This design was run with a modified .lib file in place of the original IHP SG13G2 PDK's. Gate delays, capacitances and power were changed (see the excerpt below), so these are not the results of the original IHP SG13G2. The PDK's .lef, .gds and wire RC files are unchanged.

### src/rtl/sdr_pkg.sv
// Shared types for the SDRAM toggle responder.
// Round-robin arbitration is enabled by defining SDR_ROUND_ROBIN_EN.
package sdr_pkg;

    localparam int unsigned SDR_DW  = 16;
    localparam int unsigned SDR_BEW = 2;

    localparam logic [SDR_BEW-1:0] SDR_BE_READ = 2'b11;

    typedef enum logic [1:0] {
        SDR_IDLE    = 2'd0,
        SDR_ISSUE   = 2'd1,
        SDR_WAIT_RD = 2'd2
    } sdr_state_t;

    typedef enum logic {
        SDR_PORT1 = 1'b0,
        SDR_PORT2 = 1'b1
    } sdr_port_t;

    // Write payload taken from the winning client port
    typedef struct packed {
        logic [SDR_BEW-1:0] wr_sel;
        logic [SDR_DW-1:0]  din;
    } sdr_wr_t;

    function automatic sdr_port_t sdr_other(input sdr_port_t p);
        return (p == SDR_PORT1) ? SDR_PORT2 : SDR_PORT1;
    endfunction

endpackage

### src/rtl/sdr_port_arb.sv
// Pending detection and grant between the two toggle client ports.
// SDR_ROUND_ROBIN_EN adds a preference pointer; otherwise port 1 has fixed priority.
module sdr_port_arb
    import sdr_pkg::*;
(
`ifdef SDR_ROUND_ROBIN_EN
    input  logic CLK_32M,
    input  logic reset_n,
    input  logic grant_take,
`endif
    input  logic sdr_req1,
    input  logic sdr_ack1,
    input  logic sdr_req2,
    input  logic sdr_ack2,
    output logic pend_any_c,
    output logic grant_c
);

    logic      pend1_c;
    logic      pend2_c;
    sdr_port_t win_c;

    assign pend1_c    = sdr_req1 ^ sdr_ack1;
    assign pend2_c    = sdr_req2 ^ sdr_ack2;
    assign pend_any_c = pend1_c | pend2_c;
    assign grant_c    = win_c;

`ifdef SDR_ROUND_ROBIN_EN
    sdr_port_t rr_ptr;

    always_comb begin
        win_c = SDR_PORT1;
        if (pend1_c && pend2_c) begin
            win_c = rr_ptr;
        end else if (pend2_c) begin
            win_c = SDR_PORT2;
        end
    end

    // Pointer prefers the port that did not win the last grant
    always_ff @(posedge CLK_32M or negedge reset_n) begin
        if (!reset_n) begin
            rr_ptr <= SDR_PORT1;
        end else if (grant_take) begin
            rr_ptr <= sdr_other(win_c);
        end
    end
`else
    always_comb begin
        win_c = SDR_PORT1;
        if (!pend1_c && pend2_c) begin
            win_c = SDR_PORT2;
        end
    end
`endif

endmodule

### src/rtl/sdr_toggle_responder.sv
// SDRAM-side responder for the two-port toggle req/ack handshake; one memory-core
// command per request. Arbitration mode selected by SDR_ROUND_ROBIN_EN.
module sdr_toggle_responder
    import sdr_pkg::*;
#(
    parameter int unsigned AW = 24
) (
    input  logic          CLK_32M,
    input  logic          reset_n,

    input  logic          sdr_req1,
    output logic          sdr_ack1,
    input  logic [AW:1]   sdr_addr1,
    input  logic [1:0]    sdr_wr_sel1,
    input  logic [15:0]   sdr_din1,
    output logic [15:0]   sdr_dout1,

    input  logic          sdr_req2,
    output logic          sdr_ack2,
    input  logic [AW:1]   sdr_addr2,
    input  logic [1:0]    sdr_wr_sel2,
    input  logic [15:0]   sdr_din2,
    output logic [15:0]   sdr_dout2,

    output logic          mem_req,
    input  logic          mem_ready,
    output logic [AW:1]   mem_addr,
    output logic          mem_we,
    output logic [1:0]    mem_be,
    output logic [15:0]   mem_wdata,
    input  logic [15:0]   mem_rdata,
    input  logic          mem_rvalid
);

    sdr_state_t state;
    sdr_port_t  lat_id;
    logic       lat_req;

    logic       pend_any_c;
    logic       grant_c;
    sdr_port_t  win_c;
    logic       grant_take_c;
    logic       sel_req_c;
    logic [AW:1] sel_addr_c;
    sdr_wr_t    sel_wr_c;
    logic       sel_is_wr_c;

    assign win_c        = sdr_port_t'(grant_c);
    assign grant_take_c = (state == SDR_IDLE) && pend_any_c;
    assign sel_is_wr_c  = |sel_wr_c.wr_sel;

    sdr_port_arb u_arb (
`ifdef SDR_ROUND_ROBIN_EN
        .CLK_32M    (CLK_32M),
        .reset_n    (reset_n),
        .grant_take (grant_take_c),
`endif
        .sdr_req1   (sdr_req1),
        .sdr_ack1   (sdr_ack1),
        .sdr_req2   (sdr_req2),
        .sdr_ack2   (sdr_ack2),
        .pend_any_c (pend_any_c),
        .grant_c    (grant_c)
    );

    // Request fields of the arbitration winner
    always_comb begin
        sel_req_c  = sdr_req1;
        sel_addr_c = sdr_addr1;
        sel_wr_c   = '{wr_sel: sdr_wr_sel1, din: sdr_din1};
        if (win_c == SDR_PORT2) begin
            sel_req_c  = sdr_req2;
            sel_addr_c = sdr_addr2;
            sel_wr_c   = '{wr_sel: sdr_wr_sel2, din: sdr_din2};
        end
    end

    // mem_* registers double as the latched request; lat_req is returned as ack
    always_ff @(posedge CLK_32M or negedge reset_n) begin
        if (!reset_n) begin
            state     <= SDR_IDLE;
            lat_id    <= SDR_PORT1;
            lat_req   <= 1'b0;
            mem_req   <= 1'b0;
            mem_addr  <= '0;
            mem_we    <= 1'b0;
            mem_be    <= '0;
            mem_wdata <= '0;
            sdr_ack1  <= 1'b0;
            sdr_ack2  <= 1'b0;
            sdr_dout1 <= '0;
            sdr_dout2 <= '0;
        end else begin
            case (state)
                SDR_IDLE: begin
                    if (pend_any_c) begin
                        lat_id    <= win_c;
                        lat_req   <= sel_req_c;
                        mem_addr  <= sel_addr_c;
                        mem_we    <= sel_is_wr_c;
                        mem_be    <= sel_is_wr_c ? sel_wr_c.wr_sel : SDR_BE_READ;
                        mem_wdata <= sel_wr_c.din;
                        mem_req   <= 1'b1;
                        state     <= SDR_ISSUE;
                    end
                end
                SDR_ISSUE: begin
                    if (mem_ready) begin
                        mem_req <= 1'b0;
                        if (mem_we) begin
                            if (lat_id == SDR_PORT1) sdr_ack1 <= lat_req;
                            else                     sdr_ack2 <= lat_req;
                            state <= SDR_IDLE;
                        end else begin
                            state <= SDR_WAIT_RD;
                        end
                    end
                end
                SDR_WAIT_RD: begin
                    if (mem_rvalid) begin
                        if (lat_id == SDR_PORT1) begin
                            sdr_dout1 <= mem_rdata;
                            sdr_ack1  <= lat_req;
                        end else begin
                            sdr_dout2 <= mem_rdata;
                            sdr_ack2  <= lat_req;
                        end
                        state <= SDR_IDLE;
                    end
                end
                default: state <= SDR_IDLE;
            endcase
        end
    end

endmodule

### config.mk
export PLATFORM = ihp-sg13g2
export DESIGN_NAME = sdr_toggle_responder
export DESIGN_NICKNAME = d
export VERILOG_FILES = /design/src/rtl/sdr_pkg.sv /design/src/rtl/sdr_port_arb.sv /design/src/rtl/sdr_toggle_responder.sv
export SDC_FILE = /design/constraint.sdc
export NUM_CORES = 1
export LEC_CHECK = 0
export ABC_AREA = 1
export ABC_CLOCK_PERIOD_IN_PS = 1500
export BUFFER_PORTS_ARGS = -buffer_cell sg13g2_buf_2
export CORE_ASPECT_RATIO = 0.9
export CORE_UTILIZATION = 44
export CTS_CLUSTER_DIAMETER = 30
export DETAILED_ROUTE_END_ITERATION = 6
export LIB_FILES = /design/modified/sg13g2_stdcell_typ_1p20V_25C.lib
export PLACE_DENSITY = 0.8
export SLEW_MARGIN = 20
export SYNTH_ARGS = -nofsm -noshare
export SYNTH_HDL_FRONTEND = slang
export SYNTH_SLANG_ARGS = --single-unit
### constraint.sdc
create_clock -name CLK_32M -period 1.5 [get_ports CLK_32M]
set_clock_uncertainty 0.15 [all_clocks]
set_input_delay 0 -clock CLK_32M [delete_from_list [all_inputs] [get_ports CLK_32M]]
set_output_delay 0 -clock CLK_32M [all_outputs]
set_load 0.1 [all_outputs]
### ihp-sg13g2_excerpts/config.mk
# Excerpt of ihp-sg13g2/config.mk
# The design's config.mk overrides what is set with ?=.
export DONT_USE_CELLS += \
sg13g2_lgcp_1 \
sg13g2_sighold \
sg13g2_slgcp_1 \
sg13g2_dfrbp_2
export IO_PLACER_V ?= Metal2
export IO_PLACER_H ?= Metal3
export CORE_MARGIN ?= 17.5
export PLACE_DENSITY ?= 0.65
export MIN_ROUTING_LAYER    ?= Metal2
export MAX_ROUTING_LAYER    ?= Metal5
### ihp-sg13g2_excerpts/tech.lef
# Excerpt of ihp-sg13g2/lef/sg13g2_tech.lef
LAYER Metal1
  TYPE ROUTING ;
  DIRECTION HORIZONTAL ;
  PITCH 0.42 ;
  WIDTH 0.16 ;
END Metal1
LAYER Metal2
  TYPE ROUTING ;
  DIRECTION VERTICAL ;
  PITCH 0.48 ;
  WIDTH 0.20 ;
END Metal2
LAYER Metal3
  TYPE ROUTING ;
  DIRECTION HORIZONTAL ;
  PITCH 0.42 ;
  WIDTH 0.20 ;
END Metal3
LAYER Metal4
  TYPE ROUTING ;
  DIRECTION VERTICAL ;
  PITCH 0.48 ;
  WIDTH 0.20 ;
END Metal4
LAYER Metal5
  TYPE ROUTING ;
  DIRECTION HORIZONTAL ;
  PITCH 0.42 ;
  WIDTH 0.20 ;
END Metal5
# Excerpt of ihp-sg13g2/lef/sg13g2_stdcell.lef
SITE CoreSite
  CLASS CORE ;
  SIZE 0.48 BY 3.78 ;
END CoreSite
### ihp-sg13g2_excerpts/setRC.tcl
# Excerpt of ihp-sg13g2/setRC.tcl
# kohm/um and pF/um, for estimates until the routed wires are extracted.
set_layer_rc -layer Metal2 -resistance 2.53519E-03 -capacitance 1.69121E-04
set_layer_rc -layer Metal3 -resistance 1.54329E-03 -capacitance 1.82832E-04
set_layer_rc -layer Metal4 -resistance 6.31424E-04 -capacitance 1.66454E-04
set_layer_rc -layer Metal5 -resistance 6.84051E-04 -capacitance 8.57431E-05
set_wire_rc -signal -resistance 2.07259E-03 -capacitance 1.73072E-04
set_wire_rc -clock -resistance 2.48603E-03 -capacitance 1.44812E-04
### ihp-sg13g2_excerpts/modified/cells.lib
/* modified .lib (not the original values) */
/* An excerpt, not the whole library; the values are the modified ones that the flow read. It holds,
   for a selection of cell families, the type with the most instances after synthesis (run 1). It
   also covers part of the worst setup path after synthesis (run 1). Delay tables are given for some
   arcs of that path, cut to the rows and columns near its slews and loads. Where several tables fit
   an arc's edges, the slowest sets its delay; tables that set no delay on this path are left out.
   Further tables are examples, with their first few index points only. Everything else is left out.
   */
/* /design/modified/sg13g2_stdcell_typ_1p20V_25C.lib (modified) */
library (sg13g2_stdcell_typ_1p20V_25C) {
  delay_model : table_lookup;
  capacitive_load_unit (1,pf);
  leakage_power_unit : "1pW";
  time_unit : "1ns";
  voltage_unit : "1V";
  nom_voltage : 1.2;
  power_lut_template (POWER_7x7ds1) {
    variable_1 : input_transition_time;
    variable_2 : total_output_net_capacitance;
  }
  lu_table_template (TIMING_DELAY_7x7ds1) {
    variable_1 : input_net_transition;
    variable_2 : total_output_net_capacitance;
  }
  power_lut_template (passive_POWER_7x1ds1) {
    variable_1 : input_transition_time;
  }
  cell (sg13g2_a21o_1) {
    area : 12.7008;
    cell_leakage_power : 126.637;
    pin (X) {
      direction : "output";
      function : "((A1*A2)+B1)";
      timing () {
        related_pin : "B1";
        timing_sense : positive_unate;
        timing_type : combinational;
        when : "(A1 * !A2)";
        cell_fall (TIMING_DELAY_7x7ds1) {
          index_1 ("0.0186, 0.0966");
          index_2 ("0.001, 0.0234, 0.039");
          values ( \
            "0.129802, 0.222844, 0.274609", \
            "0.176472, 0.27005, 0.322273" \
          );
        }
      }
    }
    pin (A1) {
      direction : "input";
      capacitance : 0.00317957;
      rise_capacitance : 0.00317068;
      fall_capacitance : 0.00318847;
    }
    pin (A2) {
      direction : "input";
      capacitance : 0.00328459;
      rise_capacitance : 0.00333613;
      fall_capacitance : 0.00323304;
    }
    pin (B1) {
      direction : "input";
      capacitance : 0.00307901;
      rise_capacitance : 0.00315427;
      fall_capacitance : 0.00300375;
    }
  }
  cell (sg13g2_and2_1) {
    area : 9.072;
    cell_leakage_power : 140.362;
    pin (X) {
      direction : "output";
      function : "(A*B)";
      timing () {
        related_pin : "A";
        timing_sense : positive_unate;
        timing_type : combinational;
        cell_rise (TIMING_DELAY_7x7ds1) {
          index_1 ("0.0186, 0.0966, 0.174");
          index_2 ("0.001, 0.0234");
          values ( \
            "0.0583418, 0.118872", \
            "0.0866687, 0.148056", \
            "0.105258, 0.167372" \
          );
        }
      }
    }
    pin (A) {
      direction : "input";
      capacitance : 0.00221203;
      rise_capacitance : 0.0022136;
      fall_capacitance : 0.00221044;
    }
    pin (B) {
      direction : "input";
      capacitance : 0.00220642;
      rise_capacitance : 0.00225286;
      fall_capacitance : 0.00215998;
    }
  }
  cell (sg13g2_buf_1) {
    area : 7.2576;
    cell_leakage_power : 134.587;
    pin (X) {
      direction : "output";
      function : "A";
    }
    pin (A) {
      direction : "input";
      capacitance : 0.00221812;
      rise_capacitance : 0.00224688;
      fall_capacitance : 0.00218937;
    }
  }
  cell (sg13g2_buf_16) {
    area : 45.36;
    pin (X) {
      direction : "output";
      function : "A";
      timing () {
        related_pin : "A";
        timing_sense : positive_unate;
        timing_type : combinational;
        cell_fall (TIMING_DELAY_7x7ds1) {
          index_1 ("0.0186, 0.0966");
          index_2 ("0.001, 0.3744");
          values ( \
            "0.0549169, 0.112717", \
            "0.0871366, 0.146063" \
          );
        }
      }
    }
    pin (A) {
      direction : "input";
      capacitance : 0.0167089;
      rise_capacitance : 0.0169891;
      fall_capacitance : 0.0164287;
    }
  }
  cell (sg13g2_buf_8) {
    area : 23.5872;
    pin (X) {
      direction : "output";
      function : "A";
      timing () {
        related_pin : "A";
        timing_sense : positive_unate;
        timing_type : combinational;
        cell_fall (TIMING_DELAY_7x7ds1) {
          index_1 ("0.0186, 0.0966");
          index_2 ("0.001, 0.1872");
          values ( \
            "0.0548455, 0.111868", \
            "0.0871723, 0.145247" \
          );
        }
      }
    }
    pin (A) {
      direction : "input";
      capacitance : 0.00839446;
      rise_capacitance : 0.00853467;
      fall_capacitance : 0.00825427;
    }
  }
  cell (sg13g2_dfrbpq_1) {
    area : 48.9888;
    cell_leakage_power : 541.147;
    pin (Q) {
      direction : "output";
      function : "IQ";
      timing () {
        related_pin : "CLK";
        timing_sense : non_unate;
        timing_type : rising_edge;
        cell_rise (TIMING_DELAY_7x7ds1) {
          index_1 ("0.0186, 0.0966");
          index_2 ("0.108, 0.18, 0.3");
          values ( \
            "0.688989, 0.989746, 1.49078", \
            "0.746343, 1.04729, 1.54931" \
          );
        }
      }
    }
    pin (CLK) {
      direction : "input";
      capacitance : 0.00318513;
      rise_capacitance : 0.00341475;
      fall_capacitance : 0.00291724;
      internal_power () {
        rise_power (passive_POWER_7x1ds1) {
          index_1 ("0.0186, 0.0966");
          values ( \
            "0.0101631, 0.00980766" \
          );
        }
      }
    }
    pin (D) {
      direction : "input";
      capacitance : 0.00163256;
      rise_capacitance : 0.00162096;
      fall_capacitance : 0.00164418;
    }
    pin (RESET_B) {
      direction : "input";
      capacitance : 0.00584966;
      rise_capacitance : 0.00586108;
      fall_capacitance : 0.00584014;
    }
    ff (IQ,IQN) {
      clear : "RESET_B'";
      clocked_on : "CLK";
      next_state : "D";
    }
  }
  cell (sg13g2_inv_1) {
    area : 5.4432;
    cell_leakage_power : 66.7834;
    pin (Y) {
      direction : "output";
      function : "!(A)";
      timing () {
        related_pin : "A";
        timing_sense : negative_unate;
        timing_type : combinational;
        cell_rise (TIMING_DELAY_7x7ds1) {
          index_1 ("0.0186, 0.0966");
          index_2 ("0.001, 0.0234");
          values ( \
            "0.0238551, 0.0984804", \
            "0.0462067, 0.14776" \
          );
        }
      }
    }
    pin (A) {
      direction : "input";
      capacitance : 0.00272408;
      rise_capacitance : 0.00277324;
      fall_capacitance : 0.00267492;
    }
  }
  cell (sg13g2_mux2_1) {
    area : 18.144;
    cell_leakage_power : 206.925;
    pin (X) {
      direction : "output";
      function : "(!S*A0)+(S*A1)";
      timing () {
        related_pin : "A0";
        timing_sense : positive_unate;
        timing_type : combinational;
        cell_rise (TIMING_DELAY_7x7ds1) {
          index_1 ("0.0186, 0.0966, 0.174");
          index_2 ("0.001, 0.0234");
          values ( \
            "0.103424, 0.195873", \
            "0.149915, 0.242799", \
            "0.181552, 0.275605" \
          );
        }
      }
      internal_power () {
        related_pin : "S";
        rise_power (POWER_7x7ds1) {
          index_1 ("0.0186, 0.0966");
          index_2 ("0.001, 0.0234");
          values ( \
            "0.0102568, 0.0106868", \
            "0.0101535, 0.0105618" \
          );
        }
      }
    }
    pin (A0) {
      direction : "input";
      capacitance : 0.0035591;
      rise_capacitance : 0.00361345;
      fall_capacitance : 0.00350474;
    }
    pin (A1) {
      direction : "input";
      capacitance : 0.0036923;
      rise_capacitance : 0.00374643;
      fall_capacitance : 0.00363817;
    }
    pin (S) {
      direction : "input";
      capacitance : 0.0064644;
      rise_capacitance : 0.00652364;
      fall_capacitance : 0.00640516;
    }
  }
  cell (sg13g2_nand2_1) {
    area : 7.2576;
    cell_leakage_power : 77.9958;
    pin (Y) {
      direction : "output";
      function : "!(A*B)";
      timing () {
        related_pin : "A";
        timing_sense : negative_unate;
        timing_type : combinational;
        cell_rise (TIMING_DELAY_7x7ds1) {
          index_1 ("0.0186, 0.0966");
          index_2 ("0.001, 0.0234");
          values ( \
            "0.0336226, 0.128553", \
            "0.0646843, 0.191679" \
          );
        }
      }
    }
    pin (A) {
      direction : "input";
      capacitance : 0.00320338;
      rise_capacitance : 0.00324968;
      fall_capacitance : 0.00315708;
    }
    pin (B) {
      direction : "input";
      capacitance : 0.00330571;
      rise_capacitance : 0.00343659;
      fall_capacitance : 0.00317482;
    }
  }
  cell (sg13g2_nor2_1) {
    area : 7.2576;
    cell_leakage_power : 47.2664;
    pin (Y) {
      direction : "output";
      function : "!(A+B)";
    }
    pin (A) {
      direction : "input";
      capacitance : 0.00264539;
      rise_capacitance : 0.0026206;
      fall_capacitance : 0.00267019;
    }
    pin (B) {
      direction : "input";
      capacitance : 0.00253958;
      rise_capacitance : 0.00260371;
      fall_capacitance : 0.00247545;
    }
  }
  cell (sg13g2_nor2_2) {
    area : 10.8864;
    pin (Y) {
      direction : "output";
      function : "!(A+B)";
      timing () {
        related_pin : "B";
        timing_sense : negative_unate;
        timing_type : combinational;
        cell_fall (TIMING_DELAY_7x7ds1) {
          index_1 ("0.0966, 0.174");
          index_2 ("0.001, 0.0234, 0.039");
          values ( \
            "0.0552456, 0.124481, 0.156499", \
            "0.069472, 0.161396, 0.202351" \
          );
        }
      }
    }
    pin (A) {
      direction : "input";
      capacitance : 0.00504889;
      rise_capacitance : 0.00500911;
      fall_capacitance : 0.00508866;
    }
    pin (B) {
      direction : "input";
      capacitance : 0.00487576;
      rise_capacitance : 0.00500347;
      fall_capacitance : 0.00474803;
    }
  }
  cell (sg13g2_nor2b_2) {
    area : 12.7008;
    pin (Y) {
      direction : "output";
      function : "!(A+!B_N)";
      timing () {
        related_pin : "B_N";
        timing_sense : positive_unate;
        timing_type : combinational;
        cell_rise (TIMING_DELAY_7x7ds1) {
          index_1 ("0.3294, 0.6408, 1.263");
          index_2 ("0.001, 0.0468, 0.078");
          values ( \
            "0.255821, 0.453068, 0.581891", \
            "0.329162, 0.532845, 0.661692", \
            "0.428068, 0.646033, 0.774434" \
          );
        }
      }
    }
    pin (A) {
      direction : "input";
      capacitance : 0.00493434;
      rise_capacitance : 0.00507034;
      fall_capacitance : 0.00479834;
    }
    pin (B_N) {
      direction : "input";
      capacitance : 0.00233201;
      rise_capacitance : 0.00237077;
      fall_capacitance : 0.00229325;
    }
  }
  cell (sg13g2_o21ai_1) {
    area : 9.072;
    cell_leakage_power : 115.242;
    pin (Y) {
      direction : "output";
      function : "!((A1+A2)*B1)";
      timing () {
        related_pin : "A1";
        timing_sense : negative_unate;
        timing_type : combinational;
        cell_rise (TIMING_DELAY_7x7ds1) {
          index_1 ("0.0186, 0.0966");
          index_2 ("0.001, 0.0234, 0.039");
          values ( \
            "0.0675099, 0.225863, 0.334294", \
            "0.0963018, 0.258592, 0.367309" \
          );
        }
      }
      internal_power () {
        related_pin : "B1";
        rise_power (POWER_7x7ds1) {
          index_1 ("0.0186, 0.0966, 0.174");
          index_2 ("0.001, 0.0234, 0.039");
          values ( \
            "0.00170888, 0.00222709, 0.0022194", \
            "0.00155412, 0.00198893, 0.00202825", \
            "0.00170374, 0.00184296, 0.00198055" \
          );
        }
      }
    }
    pin (A1) {
      direction : "input";
      capacitance : 0.00384357;
      rise_capacitance : 0.00394917;
      fall_capacitance : 0.00373797;
    }
    pin (A2) {
      direction : "input";
      capacitance : 0.00380828;
      rise_capacitance : 0.0040214;
      fall_capacitance : 0.00359517;
    }
    pin (B1) {
      direction : "input";
      capacitance : 0.00365898;
      rise_capacitance : 0.00376157;
      fall_capacitance : 0.00355639;
    }
  }
  cell (sg13g2_or3_1) {
    area : 12.7008;
    cell_leakage_power : 92.6615;
    pin (X) {
      direction : "output";
      function : "(A+B+C)";
      timing () {
        related_pin : "A";
        timing_sense : positive_unate;
        timing_type : combinational;
        cell_rise (TIMING_DELAY_7x7ds1) {
          index_1 ("0.0186, 0.0966");
          index_2 ("0.001, 0.0234, 0.039");
          values ( \
            "0.0555185, 0.113689, 0.15128", \
            "0.0906801, 0.14919, 0.186746" \
          );
        }
      }
    }
    pin (A) {
      direction : "input";
      capacitance : 0.00230886;
      rise_capacitance : 0.00231828;
      fall_capacitance : 0.00229946;
    }
    pin (B) {
      direction : "input";
      capacitance : 0.00224959;
      rise_capacitance : 0.0022823;
      fall_capacitance : 0.00221688;
    }
    pin (C) {
      direction : "input";
      capacitance : 0.00213874;
      rise_capacitance : 0.00222446;
      fall_capacitance : 0.00205303;
    }
  }
  cell (sg13g2_xnor2_1) {
    area : 14.5152;
    cell_leakage_power : 122.703;
    pin (Y) {
      direction : "output";
      function : "!(A^B)";
      timing () {
        related_pin : "A";
        timing_sense : non_unate;
        timing_type : combinational;
        cell_rise (TIMING_DELAY_7x7ds1) {
          index_1 ("0.6408, 1.263, 2.5074");
          index_2 ("0.0234, 0.039, 0.0648");
          values ( \
            "0.381983, 0.49627, 0.665705", \
            "0.497197, 0.640216, 0.841632", \
            "0.650817, 0.843666, 1.10385" \
          );
        }
      }
    }
    pin (A) {
      direction : "input";
      capacitance : 0.00489096;
      rise_capacitance : 0.00491983;
      fall_capacitance : 0.00486208;
    }
    pin (B) {
      direction : "input";
      capacitance : 0.00442683;
      rise_capacitance : 0.00444536;
      fall_capacitance : 0.0044083;
    }
  }
}
(results with the modified .lib)
== Word level (Yosys, flattened, before mapping) ==
Index checks and enable logic that the tools add are counted.
W data, S select, Z words.
Word-level totals
  flip-flop bits (word level): 82
  word-level logic and storage cells: 57
  bits of input ports: 106
Cells by class
  bitwise gates (word level): 4
  mux-type cells: 23
  reductions and logical operators: 12
  equal/unequal tests: 6
Operators with widths (count)
  $mux W24: 1
  $mux W18: 1
  $mux W1: 12
  $reduce_and A3 Y1: 4
  $mux W2: 5
  $ne A2 B2 Y1 const B: 4
  $pmux W1 S2: 3
  $pmux W2 S3: 1
  $reduce_and A4 Y1: 1
  $reduce_bool A2 Y1: 2
  $eq A2 B1 Y1 const B: 1
  $eq A2 B2 Y1 const B: 1
  $logic_not A2 Y1: 1
  $reduce_and A2 Y1: 1
  $reduce_or A2 Y1: 1
  $xor A1 B1 Y1: 2
  $logic_and A1 B1 Y1: 1
  $logic_not A1 Y1: 1
  $not A1 Y1: 1
  $or A1 B1 Y1: 1

== Depth between registers and ports, before layout ==
Gate-level depths: netlist (run 1).
  depth in word-level cells: 7
  gate-level depth with buffers: 8
  mapped depth without buffers: 6

== Modules after synthesis ==
From an unflattened synthesis (run 1), not the netlist that was laid out.
Unflattened totals
  cell total of the unflattened synthesis: 403
  area total of the unflattened synthesis: 7052.5 sq um
By module, submodules not included
  sdr_toggle_responder: sequential area each 4017.1 sq um, area an instance 6992.6 sq um, cells an instance 398, instances 1
  sdr_port_arb: sequential area each 0.0 sq um, area an instance 59.9 sq um, cells an instance 5, instances 1

== Worst setup path before layout (run 1) ==
OpenSTA, ideal clock, no wires.
  path kind: register to register
  from: reg sdr_ack2
  to: reg mem_req
  data arrival time: 1.841 ns
  path buffers: 2
  path slack: -0.684 ns
  stages on the path, launching flop included: 7
  library setup time: 0.193 ns
  path through: dfrbpq_1 xnor2_1 nor2b_2 nor2_2 buf_8 buf_16 a21o_1
Between the ends
  cells in the longest elaborated chain, start to end: 4
Ends and longest elaborated chain
  start: declaration: RTL line sdr_toggle_responder.sv:19  | output logic sdr_ack2,
  start signal: assignment: RTL line sdr_toggle_responder.sv:112  | else sdr_ack2 <= lat_req;
  start signal: assignment: RTL line sdr_toggle_responder.sv:126  | sdr_ack2 <= lat_req;
  $xor A1 B1 Y1: RTL line sdr_port_arb.sv:24  | assign pend2_c = sdr_req2 ^ sdr_ack2;
  $or A1 B1 Y1: RTL line sdr_port_arb.sv:25  | assign pend_any_c = pend1_c | pend2_c;
  $ne A2 B2 Y1 (no source line)
  $reduce_and A3 Y1 (no source line)
  end signal: assignment: RTL line sdr_toggle_responder.sv:84  | mem_req <= 1'b0;
  end signal: assignment: RTL line sdr_toggle_responder.sv:103  | mem_req <= 1'b1;
  end signal: assignment: RTL line sdr_toggle_responder.sv:109  | mem_req <= 1'b0;
  end: declaration: RTL line sdr_toggle_responder.sv:25  | output logic mem_req,
Every way passes these cells.
A chain may end at the register's enable or synchronous reset.

== Worst setup path in the final report (run 1) ==
  from: reg sdr_ack2
  to: reg mem_wdata[5]
Between the ends
  cells in the longest elaborated chain, start to end: 4
Ends and longest elaborated chain
  $xor A1 B1 Y1 (*): RTL line sdr_port_arb.sv:24
  $logic_and A1 B1 Y1: RTL line sdr_port_arb.sv:51  | if (!pend1_c && pend2_c) begin
  $mux W1: RTL line sdr_port_arb.sv:51
  $mux W18: RTL line sdr_toggle_responder.sv:71  | if (win_c == SDR_PORT2) begin
  end signal: assignment: RTL line sdr_toggle_responder.sv:102  | mem_wdata <= sel_wr_c.din;
  end: declaration: RTL line sdr_toggle_responder.sv:30  | output logic [15:0] mem_wdata,
Mark *: on every way between the ends. The rest lies on a longest branch, timed or not.

== Cells and area after synthesis (run 1), for the excerpt's cell types ==
Instances and area
  o21ai_1: count 91, area of all instances 825.6 sq um
  dfrbpq_1: count 82, area of all instances 4017.1 sq um
  nand2_1: count 43, area of all instances 312.1 sq um
  nor2_1: count 42, area of all instances 304.8 sq um
  mux2_1: count 32, area of all instances 580.6 sq um
  inv_1: count 16, area of all instances 87.1 sq um
  buf_1: count 11, area of all instances 79.8 sq um
  buf_8: count 8, area of all instances 188.7 sq um
  and2_1: count 7, area of all instances 63.5 sq um
  or3_1: count 6, area of all instances 76.2 sq um
  buf_16: count 1, area of all instances 45.4 sq um
  xnor2_1: count 1, area of all instances 14.5 sq um
  a21o_1: count 1, area of all instances 12.7 sq um
  nor2b_2: count 1, area of all instances 12.7 sq um
  nor2_2: count 1, area of all instances 10.9 sq um
  other types (12): count 20, area of all instances 214.1 sq um
  total: count 363, area of all instances 6845.7 sq um

== Cell delays on the worst setup path before layout (run 1) ==
OpenSTA, ideal clock, no wires.
Start of the path
  path kind: register to register
  launch clock arrival: 0.0000 ns
Arcs
  dfrbpq_1: arc CLK->Q, edges rise->rise, slew at the input 0.0000 ns, load capacitance 0.1103 pF, cell delay 0.6848 ns, arrival at the output 0.6848 ns
  xnor2_1: arc A->Y, edges rise->rise, slew at the input 0.6816 ns, load capacitance 0.0299 pF, cell delay 0.4381 ns, arrival at the output 1.1229 ns
  nor2b_2: arc B_N->Y, edges rise->rise, slew at the input 0.3579 ns, load capacitance 0.0090 pF, cell delay 0.2972 ns, arrival at the output 1.4201 ns
  nor2_2: arc B->Y, edges rise->fall, slew at the input 0.1111 ns, load capacitance 0.0207 pF, cell delay 0.1226 ns, arrival at the output 1.5427 ns
  buf_8: arc A->X, edges fall->fall, slew at the input 0.0825 ns, load capacitance 0.0567 pF, cell delay 0.0986 ns, arrival at the output 1.6414 ns
  buf_16: arc A->X, edges fall->fall, slew at the input 0.0334 ns, load capacitance 0.0350 pF, cell delay 0.0663 ns, arrival at the output 1.7077 ns
  a21o_1: arc B1->X, edges fall->fall, slew at the input 0.0200 ns, load capacitance 0.0016 pF, cell delay 0.1333 ns, arrival at the output 1.8410 ns
End of the path
  data arrival time: 1.8410 ns
  required time: 1.1567 ns
  path slack: -0.6843 ns

(results with the modified .lib)
==> out/metrics.yaml, run 1 <==
run_status:
  outcome: "finished with violations"
  violations: "max-fanout violations, negative setup slack"
sta:
  period_minus_slack_ns: 1.52
  tns_ns: -0.0248
  hold_slack_ns: 0.132
  tightest_slew_ns: 0.256
  report.final.slew_viol_count: 0
  setup_viol: 2
  fin_ws_ns: -0.0207
  hold_viol: 0
  fin_crit_sh_pct: 101
  relSlewSlack_pct: 89.8
  grt_setup_unrepaired: "yes"
  drv_fanout: 1
  fmaxAchievable_mhz: 658
route:
  drt_iter0_drc: 328
  dr_total_vias: 4154
  routed_wl_mm: 21.2
  drt_first_pass_iters: 4
  drc: 0
  via_per_inst: 5.66
  final_antenna_net_count: 0
  wl_per_cell_um: 28.9
placed_design:
  placed_cells: 578
  gp_congestion: 0.565
  place_area_um2: 8710
  numPortBuffers: 183
  place_ws_ns: -0.0521
  place_hpwl_mm: 13.9
setup_path:
  reg2reg_depth: 8
  crit_path_max_fanout: 8
  worstSetupPathType: "reg2reg"
  cp-start-kind: "register"
  crit-reg2reg-launch: "sdr_ack2"
  r2r_slack_ns: -0.02
  cp_data_required_time_ns: 1.42
  cp-end-kind: "register"
  r2r_end: "mem_wdata[5]"
  arrival_ns: 1.44
  startpoint: "sdr_ack2"
synth:
  synth-xor-area-share_pct: 0.424
  yosysTopAreaCell: "dfrbpq_1"
  synth_compound_area_share_pct: 12.4
  yosysWarnings: 1
  ys_ff_latch: 82
  synth_mux_area_share_pct: 8.48
  synth-simple-area-share_pct: 13.7
  synth_comb_area_leader: "simple AND/OR/NAND/NOR gates"
  synth_nets: 469
  synth.distinct_cells: 27
  synth_top_area_share_pct: 58.7
  synthCells: 363
  netlist_area_um2: 6850
  seq_area_frac_synth_pct: 58.7
  synth.area.top_cells: "dfrbpq_1 (59%), o21ai_1 (12%), mux2_1 (8.5%), nand2_1 (4.6%), nor2_1 (4.5%)"
  synth_area_per_cell_um2: 18.9
cts:
  clockBufferDepth: 2
  root_buffer: "buf_4"
  cts_sinks: 82
  cts_buffers: 17
  insertion_delay_ns: 0.28
  htree_levels: 4
  cts.clk_slew.worst_paths_ns: 0.03
  cts_tree: "done"
global_routing:
  antenna_found_initial: 0
  grt_pass1_wl_mm: 30.6
  grt_max_degree: 17
  grt.total_usage_pct: 10.8
  grt_pass1_vias: 4037
  grt_remaining_overflow: 0
layout:
  instances_no_fill: 734
  ff_latch_area_um2: 4030
  multi_input_area_um2: 2520
  fillers: 568
  final_area_um2: 11500
  areaGrowthSynthToFinish_pct: 67.5
  num_antenna_cells: 0
  fin_nets: 828
  final_util_pct: 77.2
  final_layout_size_suffix_gt1_share_pct: 39.9
hold_path:
  whs_path_depth: 3
  min_from: "mem_rdata[4]"
  hp-class: "in2reg"
  holdPathEnd: "sdr_dout2[4]"
power:
  cellPowerDensity_nw_per_um2: 1070
  p_total_mw: 12.3
  vdd_ir_drop_max_v: 0.0169
  p_leak_nw: 371
floorplan:
  num_tap_cells: 0
  fp.coreArea_um2: 14900
  dieArea_um2: 25500
  die_y_um: 153
  ioPinCount: 184
  start_util_pct: 46.1
  die_width_um: 166
  fp-row-count: 30
flow_run:
  drv_cap: 0
==> synth_stat cells, drive strengths merged <==
| library cell | count |
|---|---|
| a21o | 1 |
| a21oi | 1 |
| and2 | 7 |
| and3 | 3 |
| buf | 22 |
| dfrbpq | 82 |
| inv | 17 |
| mux2 | 32 |
| nand2 | 44 |
| nand3 | 2 |
| nor2 | 43 |
| nor2b | 4 |
| nor3 | 4 |
| o21ai | 91 |
| or2 | 2 |
| or3 | 6 |
| xnor2 | 1 |
| xor2 | 1 |
==> registers in the layout, indices dropped and copies added (netlist names), 2 cells and up <==
register   cells
mem_addr      24
mem_wdata     16
sdr_dout1     16
sdr_dout2     16
mem_be         2
state          2
==> how the worst max path moves through the flow <==
| stage | to | slack, ns |
|---|---|---|
| final | mem_wdata[5] | -0.02 |
| after global routing | mem_wdata[2] | -0.09 |
| after floorplan | mem_req | -0.37 |
| after global placement | mem_addr[19] | 0.01 |
| after CTS | sdr_dout1[0] | 0.002 |
| after detailed placement | mem_be[1] | -0.05 |
==> logic make-up after synthesis <==
logic type,count (synthesis)
simple gates,115
xor+xnor,2
buf+inv,39
mux,32
compound gates,93
flops,82
==> per-layer routing <==
| layer | up-vias | wire (µm) | track usage, % |
|---|---|---|---|
| Metal1 | 2021 | - | - |
| Metal2 | 1943 | 12800 | 32.1 |
| Metal3 | 188 | 7210 | 13.0 |
| Metal4 | 2 | 1210 | 0.520 |
| Metal5 | - | 4 | 0 |
==> cell type report <==
cell class	count	share of cell area (%)
inverter	17	0.934
timing repair buffer	362	36.8
sequential	82	35.1
multi-input combinational	242	21.9
clock buffer	31	5.19
==> what timing repair did <==
item	4_1_cts	5_1_grt
hold endpoints to repair	87	0
hold buffers	106	0
setup endpoints to repair	50	80
setup buffers	8	12
pin swaps	5	8
resized for setup	3	59
==> where the power goes <==
| group | internal [mW] | switching (mW) |
|---|---|---|
| clock | 0.760 | 0.664 |
| combinational | 1.58 | 4.91 |
| sequential | 3.99 | 0.401 |
==> critical path: stages, from the launching register on <==
cell and delay, ns:
dfrbpq_2 0.28, xnor2_1 0.12, buf_1 0.08, buf_1 0.09
nor2_2 0.13, buf_4 0.13, buf_2 0.12, o21ai_1 0.08
o21ai_1 0.13
==> cells in the final DEF, fill, tap and decap left out, types with 22 or more instances in the layout <==
cell type	instances
dlygate4sd3_1	106
dfrbpq_1	77
buf_4	29
o21ai_1	91
buf_8	22
buf_2	196
nand2_2	26
mux2_1	32
buf_1	38
nor2_1	35
Note: power is estimated with default switching activity, not from simulation.
==> inputs of run 2 (changes only) <==
Settings changed: PLACE_DENSITY 0.8 to unset, PLACE_DENSITY_LB_ADDON set to 0.12.
(results with the modified .lib)
==> out/metrics.yaml, run 2 (synthesized netlist as in run 1, its figures left out) <==
layout:
  areaGrowthSynthToFinish_pct: 70.3  # was 67.5%
  fin_nets: 825  # was 828
  final_cell_mix: "buf_2 (193), dlygate4sd3_1 (106), o21ai_1 (91)"  # was buf_2 (196), dlygate4sd3_1 (106), o21ai_1 (91)
  num_antenna_cells: 0  # unchanged
  mostFrequentLayoutCell: "buf_2"  # unchanged
  final_area_um2: 11700  # was 11500 µm²
  largest_register_ff_count: 24  # unchanged
  final_layout_size_suffix_gt1_share_pct: 39.4  # was 39.9%
  largest_register: "mem_addr"  # unchanged
global_routing:
  grt_pass1_vias: 4175  # was 4037
  grt_remaining_overflow: 0  # unchanged
  grt_pass1_wl_mm: 30.1  # was 30.6 mm
  grt.total_usage_pct: 10.6  # was 10.8%
  antenna_found_initial: 0  # unchanged
  grt_max_degree: 17  # unchanged
cts:
  htree_levels: 4  # unchanged
  clockBufferDepth: 2  # unchanged
  root_buffer: "buf_4"  # unchanged
  cts_tree: "done"  # unchanged
  cts.clk_slew.worst_paths_ns: 0.03  # about the same
  insertion_delay_ns: 0.28  # about the same
  cts_sinks: 82  # unchanged
  cts_buffers: 17  # unchanged
sta:
  tns_ns: 0  # was -0.0248 ns
  report.final.slew_viol_count: 0  # unchanged
  tightest_slew_ns: 0.230  # was 0.256 ns
  relSlewSlack_pct: 90.8  # was 89.8%
  fmaxAchievable_mhz: 668  # was 658 MHz
  fin_crit_sh_pct: 99.7  # was 101%
  grt_setup_unrepaired: "yes"  # unchanged
  setup_viol: 0  # was 2
  drv_fanout: 1  # unchanged
  hold_viol: 0  # unchanged
  period_minus_slack_ns: 1.50  # was 1.52 ns
hold_path:
  hp-class: "in2reg"  # unchanged
floorplan:
  dieArea_um2: 25500  # unchanged
  start_util_pct: 46.1  # unchanged
  fp-row-count: 30  # unchanged
  die_y_um: 153  # unchanged
  die_width_um: 166  # unchanged
  fp.coreArea_um2: 14900  # unchanged
  num_tap_cells: 0  # unchanged
  ioPinCount: 184  # unchanged
setup_path:
  crit_chain: "xnor2_1 > nor2b_2 > nor2_2 > buf_8 > inv_8 > buf_4 > nand2_2 > o21ai_1"  # was xnor2_1 > buf_1 > buf_1 > nor2_2 > buf_4 > buf_2 > o21ai_1 > o21ai_1
  cp_data_required_time_ns: 1.42  # about the same
  crit_slowest_cell: "dfrbpq_2"  # unchanged
  worstSetupPathType: "reg2reg"  # unchanged
  r2r_slack_ns: 0.004  # was -0.02 ns
  crit-reg2reg-launch: "sdr_ack2"  # unchanged
  max_stage_delay_ns: 0.28  # about the same
  arrival_ns: 1.42  # was 1.44 ns
  r2r_end: "mem_addr[17]"  # was mem_wdata[5]
  crit_path_max_fanout: 7  # was 8
  endpoint: "mem_addr[17]"  # was mem_wdata[5]
  cp-end-kind: "register"  # unchanged
  reg2reg_depth: 8  # unchanged
  cp-start-kind: "register"  # unchanged
  startpoint: "sdr_ack2"  # unchanged
placed_design:
  gp_congestion: 0.570  # was 0.565
  place_area_um2: 8840  # was 8710 µm²
  numPortBuffers: 183  # unchanged
  place_hpwl_mm: 13.8  # was 13.9 mm
power:
  internal_power_mw: 6.59  # was 6.34 mW
  cellPowerDensity_nw_per_um2: 1080  # was 1070 nW/µm²
  pwr-share-seq_pct: 34.8  # was 35.7%
  switching_share_pct: 47.4  # was 48.5%
  pwr-share-comb_pct: 53.9  # was 52.7%
  power_switching_mw: 5.94  # was 5.97 mW
  pwr-share-clk_pct: 11.2  # was 11.6%
  vdd_ir_drop_max_v: 0.00726  # was 0.0169 V
  p_leak_nw: 366  # was 371 nW
route:
  wl_per_cell_um: 27.8  # was 28.9 µm
  drc: 0  # unchanged
  routed_wl_mm: 20.3  # was 21.2 mm
  via_per_inst: 5.36  # was 5.66
  drt_iter0_drc: 215  # was 328
  dr_total_vias: 3918  # was 4154
  drt_first_pass_iters: 4  # unchanged
  final_antenna_net_count: 0  # unchanged
flow_run:
  drv_cap: 0  # unchanged
run_status:
  outcome: "finished with violations"  # unchanged
  violations: "max-fanout violations"  # was max-fanout violations, negative setup slack
[run 2: cell types whose count changed in the layout (fill, tap and decap cells not counted), sizes merged]
cell and change:
buf -3
[run 2: repair_timing]
action                                 CTS  global route
endpoints found under the hold margin   82             0
gates cloned                             0             0
hold buffers                           106             0
pin swaps                                1            10
setup endpoints to repair               13            58
setup buffers                            2             8
gates resized for setup                  2            49
[run 2: how the worst min path moves through the flow]
stage                       start       endpoint  slack (ns)  cells past startpoint
detailed placement  sdr_addr1[12]   mem_addr[12]        0.10                      3
global placement    mem_rdata[10]  sdr_dout2[10]        0.10                      2
finish               mem_rdata[1]   sdr_dout2[1]        0.14                      3
global route         mem_rdata[7]   sdr_dout2[7]        0.11                      3
CTS                 mem_rdata[10]  sdr_dout2[10]        0.12                      3
floorplan                 reset_n         lat_id      -0.004                      0
[run 2: power by group through the flow]
stage | Clock [mW] | Combinational (mW) | Sequential (mW)
finish | 1.41 | 6.76 | 4.37
global route | 1.52 | 7.11 | 4.44
CTS | 1.43 | 6.13 | 4.35
detailed placement | 0 | 5.97 | 4.37
global placement | 0 | 5.92 | 4.35
floorplan | 0 | 1.80 | 7.32
[run 2: final cells by class]
cell class	count	area, µm²
clock buffers	31	595
fillers	560	3200
inverters	17	105
multi-input cells	242	2510
flip-flops and latches	82	4020
repair buffers	359	4420
[run 2: stage by stage]
step / worst slack [ns] / std cells / hold WS [ns] / utilization [%] / power, mW
after global placement: 0.0616 / 583 / 0.101 / 59.5 / 10.3
after CTS: 0.000850 / 723 / 0.117 / 75.3 / 11.9
after global routing: -0.0618 / 731 / 0.109 / 78.4 / 13.1
final: 0.00404 / 731 / 0.135 / 78.4 / 12.5
after detailed placement: -0.121 / 584 / 0.104 / 59.5 / 10.3
after floorplan: -0.370 / 363 / -0.00352 / - / 9.12
[run 2: critical path, delay by kind of cell, from the launching register on]
family,cells,cell delay [ns]
XOR/XNOR,1,0.13
flip-flops,1,0.28
AO/OA/AOI/OAI,1,0.06
buffers and inverters,3,0.25
AND/OR/NAND/NOR,3,0.42
[run 2: metal layers]
layer | global-route usage, % | up-vias | wire (µm)
Metal1 | - | 2015 | -
Metal2 | 29.3 | 1801 | 11900
Metal3 | 14.7 | 102 | 7700
Metal4 | 0.108 | 0 | 765
Metal5 | 0 | - | 0
==> inputs of run 3 (changes only) <==
Settings changed: PLACE_DENSITY set to 0.75, PLACE_DENSITY_LB_ADDON 0.12 to unset.
(results with the modified .lib)
==> out/metrics.yaml, run 3 (synthesized netlist as in run 1, its figures left out) <==
run_status:
  outcome: "finished with violations"  # unchanged
  violations: "max-fanout violations, negative setup slack"  # was max-fanout violations
layout:
  fillers: 559  # was 560
  num_antenna_cells: 0  # unchanged
  final_layout_size_suffix_gt1_share_pct: 39.7  # was 39.4%
  largest_register_ff_count: 24  # unchanged
  areaGrowthSynthToFinish_pct: 68.3  # was 70.3%
  mostFrequentLayoutCell: "buf_2"  # unchanged
  fin_nets: 827  # was 825
  largest_register: "mem_addr"  # unchanged
  final_cell_mix: "buf_2 (201), dlygate4sd3_1 (106), o21ai_1 (91)"  # was buf_2 (193), dlygate4sd3_1 (106), o21ai_1 (91)
sta:
  fin_ws_ns: -0.0388  # was 0.00404 ns
  period_minus_slack_ns: 1.54  # was 1.50 ns
  report.final.slew_viol_count: 0  # unchanged
  hold_viol: 0  # unchanged
  fmaxAchievable_mhz: 650  # was 668 MHz
  drv_fanout: 1  # unchanged
  tightest_slew_ns: 0.238  # was 0.230 ns
  fin_crit_sh_pct: 103  # was 99.7%
  grt_setup_unrepaired: "yes"  # unchanged
  relSlewSlack_pct: 90.5  # was 90.8%
  setup_viol: 12  # was 0
  tns_ns: -0.171  # was 0 ns
global_routing:
  grt_pass1_vias: 4187  # was 4175
  grt_pass1_wl_mm: 32.5  # was 30.1 mm
  antenna_found_initial: 0  # unchanged
  grt.total_usage_pct: 11.6  # was 10.6%
  grt_remaining_overflow: 0  # unchanged
  grt_max_degree: 17  # unchanged
cts:
  cts_sinks: 82  # unchanged
  htree_levels: 4  # unchanged
  cts_buffers: 17  # unchanged
  insertion_delay_ns: 0.29  # was 0.28 ns
  cts_tree: "done"  # unchanged
  root_buffer: "buf_4"  # unchanged
  clockBufferDepth: 2  # unchanged
  cts.clk_slew.worst_paths_ns: 0.03  # about the same
floorplan:
  fp.coreArea_um2: 14900  # unchanged
  fp-row-count: 30  # unchanged
  die_width_um: 166  # unchanged
  ioPinCount: 184  # unchanged
  die_y_um: 153  # unchanged
  num_tap_cells: 0  # unchanged
  dieArea_um2: 25500  # unchanged
  start_util_pct: 46.1  # unchanged
setup_path:
  r2r_end: "mem_addr[17]"  # unchanged
  cp-start-kind: "register"  # unchanged
  crit-reg2reg-launch: "sdr_ack2"  # unchanged
  crit_path_max_fanout: 8  # was 7
  reg2reg_depth: 7  # was 8
  worstSetupPathType: "reg2reg"  # unchanged
  cp-end-kind: "register"  # unchanged
  r2r_slack_ns: -0.04  # was 0.004 ns
  arrival_ns: 1.46  # was 1.42 ns
  cp_data_required_time_ns: 1.42  # about the same
power:
  cellPowerDensity_nw_per_um2: 1080  # about the same
  vdd_ir_drop_max_v: 0.0156  # was 0.00726 V
  p_leak_nw: 371  # was 366 nW
route:
  via_per_inst: 5.89  # was 5.36
  drt_first_pass_iters: 4  # unchanged
  drc: 0  # unchanged
  final_antenna_net_count: 0  # unchanged
  wl_per_cell_um: 31.5  # was 27.8 µm
  drt_iter0_drc: 423  # was 215
  routed_wl_mm: 23.1  # was 20.3 mm
  dr_total_vias: 4316  # was 3918
flow_run:
  drv_cap: 0  # unchanged
placed_design:
  place_hpwl_mm: 14.2  # was 13.8 mm
  numPortBuffers: 183  # unchanged
  gp_congestion: 0.565  # was 0.570
  place_ws_ns: -0.0742  # was -0.121 ns
hold_path:
  whs_path_depth: 3  # unchanged
  hp-class: "in2reg"  # unchanged
  holdPathEnd: "sdr_dout1[6]"  # was sdr_dout2[1]
  min_from: "mem_rdata[6]"  # was mem_rdata[1]
-- run 3: changes by cell type in the layout (fill, tap and decap cells not counted), sizes merged --
cell,change
buf,+2
-- run 3: how the worst max path moves through the flow --
stage | from | to | slack (ns) | cells after the start
after floorplan | sdr_ack2 | mem_req | -0.37 | 6
after detailed placement | state[1] | sdr_dout1[3] | -0.07 | 5
after global routing | sdr_ack2 | mem_wdata[13] | -0.11 | 8
final | sdr_ack2 | mem_addr[17] | -0.04 | 7
after global placement | state[1] | sdr_dout1[4] | -0.008 | 5
after CTS | sdr_ack1 | mem_wdata[13] | 0.004 | 8
-- run 3: power breakdown --
part,internal [mW],switching [mW]
sequential,3.99,0.405
clock,0.761,0.662
combinational,1.66,5.01
total,6.41,6.08
-- run 3: cell type report --
cell class	instances	area [µm²]	area share, %
Timing Repair Buffer	361	4270	37.0
Sequential cell	82	4020	34.9
Multi-Input combinational cell	242	2510	21.8
Clock buffer	31	595	5.16
Inverter	17	122	1.05
-- run 3: routing by layer --
| layer | GRT usage [%] | up-vias | wire length, µm |
|---|---|---|---|
| Metal5 | 0 | - | 3 |
| Metal4 | 0.914 | 2 | 1470 |
| Metal3 | 13.4 | 190 | 7680 |
| Metal2 | 34.9 | 2101 | 13900 |
| Metal1 | - | 2023 | - |
-- run 3: worst max-delay path, stage by stage, from the launching register on --
cell      delay, ns
dfrbpq_2       0.28
xnor2_1        0.14
nor2b_2        0.18
nor2_2         0.13
buf_8          0.12
buf_4          0.11
o21ai_1        0.08
o21ai_1        0.13
-- run 3: repair_timing --
action | CTS | global route
hold endpoints to repair | 82 | 0
gates resized for setup | 1 | 44
endpoints found under the setup margin | 47 | 73
setup buffers | 4 | 7
hold buffers | 106 | 0
pin swaps | 3 | 7
-- run 3: through the flow --
stage	util [%]	cells	hold slack [ns]	power [mW]	instance area, µm²
3_3_place_gp	59.4	585	0.0997	10.2	8820
2_1_floorplan	-	363	-0.00352	9.12	6920
5_1_grt	77.5	733	0.119	13.0	11500
3_5_place_dp	59.4	585	0.104	10.3	8820
6_report	77.5	733	0.135	12.5	11500
4_1_cts	75.3	726	0.121	11.9	11200
